[src/rtl/chip_interface.sv]
// chip_interface: push-button password lock. Button edge detection, 6-digit entry and
// compare, PASS/FAIL display, escalating lockout, inactivity timeout and password-table select.
module chip_interface #(
  parameter int unsigned FRE           = 50_000_000,
  parameter int unsigned PASS_TICKS    = 6,
  parameter int unsigned FAIL_TICKS    = 6,
  parameter int unsigned LOCK_BASE     = 15,
  parameter int unsigned TIMEOUT_TICKS = 60,
  parameter int unsigned TO_SHOW_TICKS = 1
) (
  input  logic       clock,
  input  logic       reset,
  input  logic       enter0,
  input  logic       enter1,
  input  logic       confirm,
  input  logic       clear,
  input  logic       algorithm_select_mode,
  output logic [5:0] led
);

  typedef enum logic [2:0] {
    ST_IDLE,
    ST_SEL_AUTH,
    ST_PASS,
    ST_FAIL,
    ST_LOCK,
    ST_MODE_SEL,
    ST_TIMEOUT
  } state_e;

  localparam int unsigned PASS_CYC  = PASS_TICKS * FRE;
  localparam int unsigned FAIL_CYC  = FAIL_TICKS * FRE;
  localparam int unsigned LOCK1_CYC = LOCK_BASE * FRE;
  localparam int unsigned LOCK2_CYC = 2 * LOCK_BASE * FRE;
  localparam int unsigned LOCK4_CYC = 4 * LOCK_BASE * FRE;
  localparam int unsigned TO_CYC    = TIMEOUT_TICKS * FRE;
  localparam int unsigned TOS_CYC   = TO_SHOW_TICKS * FRE;

  localparam logic [5:0] LED_PASS    = 6'b100001;
  localparam logic [5:0] LED_FAIL    = 6'b101010;
  localparam logic [5:0] LED_LOCK    = 6'b010101;
  localparam logic [5:0] LED_TIMEOUT = 6'b011110;

  // Button vector bit order: 4 clear, 3 confirm, 2 select, 1 enter1, 0 enter0
  logic [4:0]  btn_raw;
  logic [4:0]  sync1_q, sync1_d;
  logic [4:0]  sync2_q, sync2_d;
  logic [4:0]  prev_q, prev_d;
  logic [4:0]  rise;

  logic        ev_clear, ev_confirm, ev_select, ev_digit, ev_bit;

  state_e      state_q, state_d;
  logic [5:0]  ent_q, ent_d;
  logic [2:0]  cnt_q, cnt_d;
  logic [2:0]  code_q, code_d;
  logic [1:0]  fail_q, fail_d;
  logic        to_mode_q, to_mode_d;
  logic [31:0] timer_q, timer_d;
  logic [5:0]  led_q, led_d;

  logic [5:0]  pw;
  logic        pw_valid;
  logic [31:0] lock_len;
  logic        accepted;

  // Two-stage synchronizer feeding a rising-edge detector
  always_comb begin
    btn_raw = {clear, confirm, algorithm_select_mode, enter1, enter0};
    sync1_d = btn_raw;
    sync2_d = sync1_q;
    prev_d  = sync2_q;
    rise    = sync2_q & ~prev_q;
  end

  // Keep only the highest-priority event of a cycle
  always_comb begin
    ev_clear   = 1'b0;
    ev_confirm = 1'b0;
    ev_select  = 1'b0;
    ev_digit   = 1'b0;
    ev_bit     = 1'b0;
    if (rise[4]) begin
      ev_clear = 1'b1;
    end else if (rise[3]) begin
      ev_confirm = 1'b1;
    end else if (rise[2]) begin
      ev_select = 1'b1;
    end else if (rise[1]) begin
      ev_digit = 1'b1;
      ev_bit   = 1'b1;
    end else if (rise[0]) begin
      ev_digit = 1'b1;
    end
  end

  // Active password table and lockout length
  always_comb begin
    pw       = '0;
    pw_valid = 1'b1;
    case (code_q)
      3'b000:  pw = 6'b101101;
      3'b001:  pw = 6'b110100;
      3'b010:  pw = 6'b011010;
      3'b011:  pw = 6'b100111;
      default: pw_valid = 1'b0;
    endcase
    case (fail_q)
      2'd1:    lock_len = LOCK1_CYC;
      2'd2:    lock_len = LOCK2_CYC;
      default: lock_len = LOCK4_CYC;
    endcase
  end

  // Next state, entry buffer and counters. One timer serves as display timer in the
  // display states and as inactivity timer in the entry states; it restarts on every
  // state change and on every accepted event.
  always_comb begin
    state_d   = state_q;
    ent_d     = ent_q;
    cnt_d     = cnt_q;
    code_d    = code_q;
    fail_d    = fail_q;
    to_mode_d = to_mode_q;
    timer_d   = timer_q + 32'd1;
    accepted  = 1'b0;

    case (state_q)
      ST_IDLE, ST_SEL_AUTH: begin
        if (ev_clear) begin
          accepted = 1'b1;
          ent_d    = '0;
          cnt_d    = '0;
        end else if (ev_confirm) begin
          accepted = 1'b1;
          if (cnt_q == 3'd6 && pw_valid && ent_q == pw) begin
            state_d   = ST_PASS;
            to_mode_d = (state_q == ST_SEL_AUTH);
          end else begin
            state_d = ST_FAIL;
          end
        end else if (ev_select && state_q == ST_IDLE) begin
          accepted = 1'b1;
          state_d  = ST_SEL_AUTH;
        end else if (ev_digit) begin
          accepted = 1'b1;
          ent_d    = {ent_q[4:0], ev_bit};
          cnt_d    = (cnt_q == 3'd6) ? 3'd6 : cnt_q + 3'd1;
        end else if (timer_q == TO_CYC - 1) begin
          state_d = ST_TIMEOUT;
        end
      end
      ST_MODE_SEL: begin
        if (ev_clear) begin
          accepted = 1'b1;
          ent_d    = '0;
          cnt_d    = '0;
        end else if (ev_confirm) begin
          accepted = 1'b1;
          if (cnt_q >= 3'd3 && !ent_q[2]) begin
            code_d = ent_q[2:0];
          end
          state_d = ST_IDLE;
        end else if (ev_digit) begin
          accepted = 1'b1;
          ent_d    = {ent_q[4:0], ev_bit};
          cnt_d    = (cnt_q == 3'd6) ? 3'd6 : cnt_q + 3'd1;
        end else if (timer_q == TO_CYC - 1) begin
          state_d = ST_TIMEOUT;
        end
      end
      ST_PASS: begin
        if (timer_q == PASS_CYC - 1) begin
          state_d = to_mode_q ? ST_MODE_SEL : ST_IDLE;
        end
      end
      ST_FAIL: begin
        if (timer_q == FAIL_CYC - 1) begin
          state_d = ST_LOCK;
        end
      end
      ST_LOCK: begin
        if (timer_q == lock_len - 32'd1) begin
          state_d = ST_IDLE;
        end
      end
      ST_TIMEOUT: begin
        if (timer_q == TOS_CYC - 1) begin
          state_d = ST_IDLE;
        end
      end
      default: state_d = ST_IDLE;
    endcase

    if (accepted) begin
      timer_d = '0;
    end

    if (state_d != state_q) begin
      timer_d = '0;
      case (state_d)
        ST_IDLE, ST_SEL_AUTH, ST_MODE_SEL, ST_TIMEOUT: begin
          ent_d = '0;
          cnt_d = '0;
        end
        ST_PASS: fail_d = '0;
        ST_FAIL: fail_d = (fail_q == 2'd3) ? 2'd3 : fail_q + 2'd1;
        default: ;
      endcase
    end
  end

  // Display derived from the upcoming state so the registered LED tracks the state register
  always_comb begin
    led_d = '0;
    case (state_d)
      ST_IDLE, ST_SEL_AUTH: begin
        for (int unsigned i = 0; i < 6; i++) begin
          led_d[i] = ({29'd0, cnt_d} > i);
        end
      end
      ST_MODE_SEL: led_d = {3'b110, ent_d[2:0]};
      ST_PASS:     led_d = LED_PASS;
      ST_FAIL:     led_d = LED_FAIL;
      ST_LOCK:     led_d = LED_LOCK;
      ST_TIMEOUT:  led_d = LED_TIMEOUT;
      default:     led_d = '0;
    endcase
  end

  // State and datapath registers, synchronous active-high reset
  always_ff @(posedge clock) begin
    if (reset) begin
      sync1_q   <= '0;
      sync2_q   <= '0;
      prev_q    <= '0;
      state_q   <= ST_IDLE;
      ent_q     <= '0;
      cnt_q     <= '0;
      code_q    <= '0;
      fail_q    <= '0;
      to_mode_q <= 1'b0;
      timer_q   <= '0;
      led_q     <= '0;
    end else begin
      sync1_q   <= sync1_d;
      sync2_q   <= sync2_d;
      prev_q    <= prev_d;
      state_q   <= state_d;
      ent_q     <= ent_d;
      cnt_q     <= cnt_d;
      code_q    <= code_d;
      fail_q    <= fail_d;
      to_mode_q <= to_mode_d;
      timer_q   <= timer_d;
      led_q     <= led_d;
    end
  end

  assign led = led_q;

endmodule

[config.mk]
export PLATFORM = ihp-sg13g2
export DESIGN_NAME = chip_interface
export DESIGN_NICKNAME = d
export VERILOG_FILES = /design/src/rtl/chip_interface.sv
export SDC_FILE = /design/constraint.sdc
export NUM_CORES = 1
export LEC_CHECK = 0
export BUFFER_PORTS_ARGS = -buffer_cell sg13g2_buf_2
export CORE_ASPECT_RATIO = 2
export CORE_UTILIZATION = 40
export DETAILED_ROUTE_END_ITERATION = 8
export GPL_TIMING_DRIVEN = 0
export PLACE_DENSITY_LB_ADDON = 0.25
export SYNTH_ARGS = -nofsm -noshare
export SYNTH_HDL_FRONTEND = slang
export SYNTH_SLANG_ARGS = --single-unit
[constraint.sdc]
create_clock -name clock -period 3.22 [get_ports clock]
set_input_delay 0.322 -clock clock [delete_from_list [all_inputs] [get_ports clock]]
set_output_delay 0.322 -clock clock [all_outputs]
set_load 0.02 [all_outputs]
==> results of run 1 <==
==> logic make-up (layout without fill, tap and decap cells) <==
group,Yosys count,in the layout,synth area share
simple gates,254,254,0.320
flops,71,71,0.457
compound gates,69,69,0.0920
buf+inv,52,101,0.0637
xor+xnor,32,32,0.0611
mux,2,2,0.00477
other cells,1,71,0.000954
==> critical path, delay by kind of cell (launching register included) <==
| family | cells | cell delay, ns |
|---|---|---|
| and+or+nand+nor | 7 | 1.11 |
| buffers and inverters | 5 | 0.64 |
| AOI/OAI and AO/OA | 1 | 0.24 |
| DFF | 1 | 0.17 |
==> worst min-delay path by stage <==
stage	slack (ns)	startpoint	cells after the start	end
detailed placement	0.25	sync1_q[2]$_SDFF_PP0_	1	prev_d[2]$_SDFF_PP0_
CTS	0.14	algorithm_select_mode	2	sync1_q[2]$_SDFF_PP0_
finish	0.18	clear	2	sync1_q[4]$_SDFF_PP0_
global placement	0.25	sync1_q[2]$_SDFF_PP0_	1	prev_d[2]$_SDFF_PP0_
floorplan	0.25	sync1_q[0]$_SDFF_PP0_	1	prev_d[0]$_SDFF_PP0_
global route	0.14	algorithm_select_mode	2	sync1_q[2]$_SDFF_PP0_
==> metal layers <==
metal   part of all wire  up-vias
Metal2              0.59     1633
Metal1                 -     1867
Metal3              0.28      184
Metal5                 0        -
Metal4              0.12        0
==> state kept, by name, indices dropped and copies added (netlist names) <==
signal	cells
fail_q	2
cnt_q	3
state_q	3
ent_q	6
prev_d	5
code_q	3
prev_q	5
sync1_q	5
led	6
to_mode_q	1
timer_q	32
==> final cells by class <==
type / count / area [um2]
clock buffers: 17 / 749
multi-input cells: 357 / 3640
clock inverters: 9 / 49.0
inverters: 20 / 109
plain buffers: 32 / 376
repair buffers: 23 / 187
fillers: 1113 / 9590
flip-flops and latches: 71 / 3480
tie cells: 71 / 515
==> synthesized netlist by cell type <==
master | instances | share of area
nand3b_1 | 4 | 0.0067
a221oi_1 | 9 | 0.017
nor2b_1 | 27 | 0.032
a21o_1 | 2 | 0.0033
a22oi_1 | 10 | 0.014
buf_1 | 17 | 0.016
buf_4 | 8 | 0.015
nor2_1 | 23 | 0.022
and4_1 | 11 | 0.021
o21ai_1 | 16 | 0.019
and3_1 | 3 | 0.0050
nor4_2 | 2 | 0.0057
nor3_1 | 14 | 0.017
buf_2 | 2 | 0.0024
or2_1 | 6 | 0.0072
xor2_1 | 13 | 0.025
and2_1 | 13 | 0.016
or4_1 | 3 | 0.0057
nand2_1 | 39 | 0.037
nor2_2 | 29 | 0.041
nand2_2 | 2 | 0.0029
or3_1 | 1 | 0.0017
inv_1 | 20 | 0.014
nand2b_1 | 30 | 0.036
nor4_1 | 17 | 0.024
nand3_1 | 16 | 0.019
mux2_1 | 2 | 0.0048
nand4_1 | 13 | 0.019
buf_8 | 5 | 0.016
dfrbpq_1 | 71 | 0.46
nor2b_2 | 1 | 0.0017
xnor2_1 | 19 | 0.036
tiehi | 1 | 0.00095
a21oi_1 | 32 | 0.038
==> placed cells by master, fill, tap and decap left out, types with 4 or more instances in the layout <==
master	n
nand3b_1	4
dfrbpq_1	71
nor4_1	17
nor2_2	29
buf_8	6
a21oi_1	32
buf_2	13
and2_1	13
nor3_1	14
xnor2_1	19
a22oi_1	10
nor2_1	23
nand2_1	39
buf_4	8
or2_1	6
nand2b_1	30
tiehi	71
buf_16	16
nand4_1	13
buf_1	29
xor2_1	13
nand3_1	16
inv_1	29
nor2b_1	27
a221oi_1	9
o21ai_1	16
and4_1	11
==> through the flow <==
stage                     power (mW)  utilization  instance area, um2
final                           2.40        0.487                9100
after global routing            2.47        0.487                9100
after CTS                       2.42        0.487                9100
after detailed placement        1.34        0.444                8300
after global placement          1.34        0.440                8220
after floorplan                 1.31            -                8120
==> power breakdown <==
part | switching (mW) | internal (mW) | total (mW)
Sequential | 0.00546 | 1.21 | 1.22
Combinational | 0.0765 | 0.0405 | 0.117
Clock | 0.310 | 0.751 | 1.06
Total | 0.392 | 2.00 | 2.40
==> flow_summary.toml, run 1 <==
[status]
status = "finished, violations left"
violations = "max-fanout violations"

[die]
die_area_um2 = 30500
taps = 0
row_count = 51
die_h_um = 230
start_util = 0.407
fp.dieW_um = 133
pin_count = 13
coreArea_um2 = 18700

[detailed_routing]
metal2Wirelength_um = 8630
dr.pass1.iters = 5
antenna_left = 0
metal4_length_um = 1830
vias = 3684
vias_per_cell = 6.14
wl_metal3_um = 4160
drt_iter0_markers = 250
wire_per_inst_um = 24.4
remaining_drc_errors = 0
wl_um = 14600

[timing]
holdWs_ns = 0.175
setup_viol = 0
max-slew-margin-rel = 0.859
rsz0062_at_grt = "false"
setup_slack_ns = 0.904
drv_slew = 0
drv_fanout = 1
timing.setup.tns_ns = 0
fin_skew_ns = 0.0103
tightest_slew_ns = 0.355
fmax_ghz = 0.432
min_period_ns = 2.32
hold_violations = 0
fin_crit_sh = 0.719

[global_routing]
metal2_usage = 0.217
grt_max_degree = 17
grt_pass1_vias = 3491
use_metal3 = 0.0696
grt_overflow = 0
grt_busiest_layer = "Metal2"
track_usage = 0.0704
grt_first_pass_wirelength_um = 23100
antenna_found_initial = 0
metal4_usage = 0.0175

[layout]
area_growth_pct = 19.6
n_antenna_cell = 0
nets = 600
layout-drive-gt1-share = 0.128
final_cells = 600

[synthesis]
synth_cell_types = 34
synthCells = 481
ys_seq_area_frac = 0.457
syn_area_per_cell_um2 = 15.8
syn_area_um2 = 7610
synth-seq-cells = 71
yosys_warnings = 1

[setup_path]
r2r_setup_slack_ns = 0.90
crit_path_end = "timer_q[10]$_SDFF_PP0_"
crit_start = "timer_q[9]$_SDFF_PP0_"
crit_path_cell_trace = "buf_4, nand2b_1, nor4_1, and4_1, nand4_1, and4_1, buf_4, a221oi_1, nand4_1, buf_4, buf_8, buf_1, nor2_2"
r2r-end = "timer_q[10]$_SDFF_PP0_"
startpoint_type = "flop"
critPathSlowestCell = "and4_1"
reg2reg_from = "timer_q[9]$_SDFF_PP0_"
crit_fanout = 8
required_ns = 3.38
cp-end-kind = "flop"
cpMostUsedCell = "buf_4"
ff2ff_path_depth = 13
critical_path_arrival_ns = 2.48
criticalPathCategory = "flop to flop"
cpPeakStageDelay_ns = 0.24

[place]
place_ws_ns = 0.938
place_hpwl_um = 11900
gp_congestion = 0.451
numPortBuffers = 11
placed_cells = 574

[clocking]
insertion_delay_ns = 0.30
post_cts_resized = 0
cts_max_level = 4
cts_buffer_depth = 2
numCtsBuffers = 17
holdBufCountCts = 0
cts-root-buf = "buf_8"
clkTransAtPathRegs_ns = 0.03
post-cts-setup-buffers = 0
cts_sinks = 71
cts_tree = "done"

[job]
drv_cap = 0

[worst_hold_path]
min_path_type = "primary input to flop"

[power_and_ir_drop]
power.leakage_nw = 640
vdd_drop_max_mv = 9.13
cellPowerDensity_nw_per_um2 = 263
(Power assumes the default switching activity.)
==> inputs of run 2 (changes only) <==
==> constraint.sdc (replaced) <==
create_clock -name clock -period 2.4 [get_ports clock]
set_input_delay 0.24 -clock clock [delete_from_list [all_inputs] [get_ports clock]]
set_output_delay 0.24 -clock clock [all_outputs]
set_load 0.02 [all_outputs]
==> run 2 against run 1 <==
The run still ends with max-fanout violations unresolved. Sequential power is 34% higher. Count of clock-buffer cells in the layout is the same. Critical path depth unchanged. Critical endpoint unchanged.
==> flow_summary.toml, run 2 (synthesis gave the netlist of run 1 again) <==
[timing]
timing.setup.tns_ns = 0
drv_fanout = 1
min_period_ns = 2.22
max-slew-margin-rel = 0.856
rsz0062_at_grt = "false"
drv_slew = 0
fmax_ghz = 0.450
hold_violations = 0
fin_skew_ns = 0.0101
setup_viol = 0
tightest_slew_ns = 0.360
fin_crit_sh = 0.925

[global_routing]
grt_busiest_layer = "Metal2"
track_usage = 0.0704
grt_pass1_vias = 3491
metal4_usage = 0.0175
grt_overflow = 0
grt_first_pass_wirelength_um = 23100
metal2_usage = 0.217
antenna_found_initial = 0
use_metal3 = 0.0696
grt_max_degree = 17

[clocking]
cts_buffer_depth = 2
cts_sinks = 71
cts_max_level = 4
numCtsBuffers = 17
insertion_delay_ns = 0.30
clkTransAtPathRegs_ns = 0.03
cts_tree = "done"
cts-root-buf = "buf_8"
holdBufCountCts = 0

[layout]
area_growth_pct = 19.8
final_util = 0.488
layout-drive-gt1-share = 0.133
n_antenna_cell = 0
largest_reg_flops = 32
layout_common_cells = "71 x dfrbpq_1, 71 x tiehi, 39 x nand2_1, 32 x a21oi_1, 30 x nand2b_1"
final_cells = 601
regMostFlops = "timer_q"
nets = 601

[detailed_routing]
drt_iter0_markers = 260
metal2Wirelength_um = 8580
wl_um = 14700
wl_metal3_um = 4150
vias = 3677
remaining_drc_errors = 0
dr.pass1.iters = 4
vias_per_cell = 6.12
metal4_length_um = 1920
wire_per_inst_um = 24.4
antenna_left = 0

[job]
drv_cap = 0

[place]
placed_cells = 574
numPortBuffers = 11
gp_congestion = 0.451
place_hpwl_um = 11900

[die]
coreArea_um2 = 18700
fp.dieW_um = 133
pin_count = 13
start_util = 0.407
die_h_um = 230
row_count = 51
taps = 0
die_area_um2 = 30500

[power_and_ir_drop]
cellPowerDensity_nw_per_um2 = 353
power.internal_mw = 2.69
clkPwrFrac = 0.443
power.total_mw = 3.22
combPwrFrac = 0.049
switching_share = 0.164
power_frac_seq = 0.508
power.leakage_nw = 639
switching_power_mw = 0.526
vdd_drop_max_mv = 12.3

[setup_path]
crit_fanout = 8
cp-end-kind = "flop"
criticalPathCategory = "flop to flop"
required_ns = 2.57
critical_path_arrival_ns = 2.39
startpoint_type = "flop"

[worst_hold_path]
min_path_type = "primary input to flop"

[status]
violations = "max-fanout violations"
status = "finished, violations left"
==> run 2: cell types whose count changed in the layout (fill, tap and decap cells not counted), sizes merged <==
| cell | previous run | this run |
|---|---|---|
| buf | 72 | 73 |
==> run 2: stage by stage <==
stage	setup WS (ns)	hold slack (ns)	area, um2
final	0.179	0.0926	9110
after global routing	0.000726	0.0558	9110
after CTS	0.105	0.0617	9100
after detailed placement	0.118	0.252	8300
after global placement	0.325	0.249	8220
after floorplan	0.714	0.246	8120
==> run 2: power groups by stage <==
stage	combinational (mW)	sequential, mW	clock, mW
finish	0.159	1.63	1.42
global route	0.175	1.63	1.50
CTS	0.154	1.63	1.45
detailed placement	0.154	1.65	0
global placement	0.146	1.65	0
floorplan	0.108	1.65	0
==> run 2: worst paths after layout <==
| check | startpoint | end | slack [ns] | cells after the start |
|---|---|---|---|---|
| max reg2reg | timer_q[9]$_SDFF_PP0_ | timer_q[10]$_SDFF_PP0_ | 0.18 | 13 |
| max | timer_q[9]$_SDFF_PP0_ | timer_q[10]$_SDFF_PP0_ | 0.18 | 13 |
| min reg2reg | sync1_q[3]$_SDFF_PP0_ | prev_d[3]$_SDFF_PP0_ | 0.26 | 1 |
| min | clear | sync1_q[4]$_SDFF_PP0_ | 0.09 | 2 |
==> run 2: area by class of cell <==
cell class | instances | area (um2)
buffer | 32 | 376
clock buffer | 17 | 749
clock inverter | 9 | 49.0
fill | 1110 | 9580
inverter | 20 | 109
multi-input combinational | 357 | 3640
sequential | 71 | 3480
tie | 71 | 515
timing repair buffer | 24 | 200
==> run 2: repair_timing <==
item                       4_1_cts  5_1_grt
setup endpoints to repair        0       24
gates resized for setup          0        3
setup buffers                    0        1
==> run 2: critical path, cell delays in order (launching register included) <==
cell and delay [ns]:
dfrbpq_1 0.17, buf_4 0.11, nand2b_1 0.08, nor4_1 0.21, and4_1 0.24, nand4_1 0.15, and4_1 0.13, buf_4 0.09
a221oi_1 0.23, nand4_1 0.21, buf_4 0.16, buf_8 0.09, buf_2 0.15, nor2_2 0.08
==> run 2: routing by layer <==
metal	part of all wire	vias to the layer above
Metal5	0.00089	-
Metal4	0.13	2
Metal3	0.28	195
Metal2	0.59	1613
Metal1	-	1867
==> inputs of run 3 (changes only) <==
--- a/config.mk
+++ b/config.mk
@@ -5,9 +5,9 @@
 export SDC_FILE = /design/constraint.sdc
 export NUM_CORES = 1
 export LEC_CHECK = 0
-export BUFFER_PORTS_ARGS = -buffer_cell sg13g2_buf_2
+export BUFFER_PORTS_ARGS = -buffer_cell sg13g2_buf_4
 export CORE_ASPECT_RATIO = 2
-export CORE_UTILIZATION = 40
+export CORE_UTILIZATION = 45
 export DETAILED_ROUTE_END_ITERATION = 8
 export GPL_TIMING_DRIVEN = 0
 export PLACE_DENSITY_LB_ADDON = 0.25
==> run 3 against run 2 <==
The flow still finishes with violations (max-fanout violations). Register-to-register slack gained 0.02 ns. Worst hold slack gained 0.0075 ns. Die area shrank 8.9%. Clock power is essentially flat. Critical path depth grew 1. Setup slack gained 0.025 ns. Largest cell class unchanged.
==> flow_summary.toml, run 3 (synthesis gave the netlist of run 1 again) <==
[clocking]
insertion_delay_ns = 0.29
cts_sinks = 71
cts-root-buf = "buf_8"
clkTransAtPathRegs_ns = 0.03
cts_max_level = 4
cts_tree = "done"
post_cts_resized = 0
post-cts-setup-buffers = 0
numCtsBuffers = 17
holdBufCountCts = 0
cts_buffer_depth = 2

[place]
placed_cells = 574
numPortBuffers = 11
place_hpwl_um = 11600
gp_congestion = 0.447

[layout]
n_antenna_cell = 0
nFillCells = 946
layout_common_cells = "71 x dfrbpq_1, 71 x tiehi, 39 x nand2_1, 32 x a21oi_1"
area_growth_pct = 20.5
nets = 600
final_cells = 600
largest_reg_flops = 32
final_util = 0.551
regMostFlops = "timer_q"
layout-drive-gt1-share = 0.132

[setup_path]
crit_fanout = 8
startpoint_type = "flop"
critical_path_arrival_ns = 2.36
criticalPathCategory = "flop to flop"
required_ns = 2.57
cp-end-kind = "flop"

[timing]
drv_fanout = 1
drv_slew = 0
min_period_ns = 2.20
rsz0062_at_grt = "false"
setup_viol = 0
timing.setup.tns_ns = 0
tightest_slew_ns = 0.348
hold_violations = 0
fmax_ghz = 0.455
fin_crit_sh = 0.915
max-slew-margin-rel = 0.861
fin_skew_ns = 0.00654

[detailed_routing]
remaining_drc_errors = 0
wire_per_inst_um = 23.9
antenna_left = 0
wl_um = 14300
vias = 3693
vias_per_cell = 6.16
drt_iter0_markers = 288
dr.pass1.iters = 5

[die]
row_count = 48
pin_count = 13
start_util = 0.457
taps = 0
fp.dieW_um = 127
die_h_um = 219
die_area_um2 = 27800
coreArea_um2 = 16600

[power_and_ir_drop]
vdd_drop_max_mv = 3.59
power.leakage_nw = 509
cellPowerDensity_nw_per_um2 = 350
power.total_mw = 3.21

[global_routing]
antenna_found_initial = 0
grt_first_pass_wirelength_um = 22900
grt_pass1_vias = 3490
track_usage = 0.0757
grt_max_degree = 17
grt_overflow = 0

[status]
status = "finished, violations left"
violations = "max-fanout violations"

[worst_hold_path]
min_path_type = "primary input to flop"

[job]
drv_cap = 0
run 3: cell types whose count changed in the layout (fill, tap and decap cells not counted):
| cell | delta |
|---|---|
| buf_2 | -13 |
| buf_4 | +11 |
| nor2_1 | -1 |
| nor2_2 | +1 |
| buf_1 | +1 |
run 3: cell type report:
class,count,area (um2),share of cell area
Timing Repair Buffer,23,249,0.0271
Multi-Input combinational cell,357,3640,0.397
Buffer,32,376,0.0410
Clock inverter,9,49.0,0.00534
Sequential cell,71,3480,0.379
Clock buffer,17,749,0.0817
Tie cell,71,515,0.0562
Inverter,20,109,0.0119
run 3: path summary, 6_finish.rpt:
| path | startpoint | to | slack (ns) | cells past startpoint |
|---|---|---|---|---|
| setup / recovery | state_q[0]$_SDFF_PP0_ | timer_q[20]$_SDFF_PP0_ | 0.20 | 14 |
| hold / removal | enter1 | sync1_q[1]$_SDFF_PP0_ | 0.10 | 2 |
| setup reg to reg | state_q[0]$_SDFF_PP0_ | timer_q[20]$_SDFF_PP0_ | 0.20 | 14 |
| hold reg to reg | sync1_q[1]$_SDFF_PP0_ | prev_d[1]$_SDFF_PP0_ | 0.26 | 1 |
run 3: per-layer routing:
| layer | wire, um | GRT usage | up-vias |
|---|---|---|---|
| Metal2 | 8480 | 0.230 | 1636 |
| Metal1 | - | - | 1874 |
| Metal5 | 0 | 0 | - |
| Metal4 | 1680 | 0.0116 | 0 |
| Metal3 | 4170 | 0.0794 | 183 |
run 3: per-stage QoR:
step                instance area [um2]  setup slack (ns)  hold WS (ns)
floorplan                          8120             0.714         0.246
global placement                   8280             0.401         0.248
detailed placement                 8360             0.202         0.250
CTS                                9160             0.151        0.0784
global route                       9170            0.0105        0.0642
finish                             9170             0.204         0.100
run 3: critical path: stages, from the launching register on:
cell      delay, ns
dfrbpq_1       0.17
buf_2          0.09
buf_1          0.15
inv_1          0.15
nand2_1        0.14
nor3_1         0.13
a221oi_1       0.12
and4_1         0.12
buf_4          0.09
a221oi_1       0.21
nand4_1        0.20
buf_4          0.15
buf_8          0.09
buf_1          0.19
nor2_2         0.09
run 3: report_power, final:
group / switching [mW] / internal (mW)
combinational: 0.101 / 0.0581
sequential: 0.00789 / 1.63
clock: 0.405 / 1.01
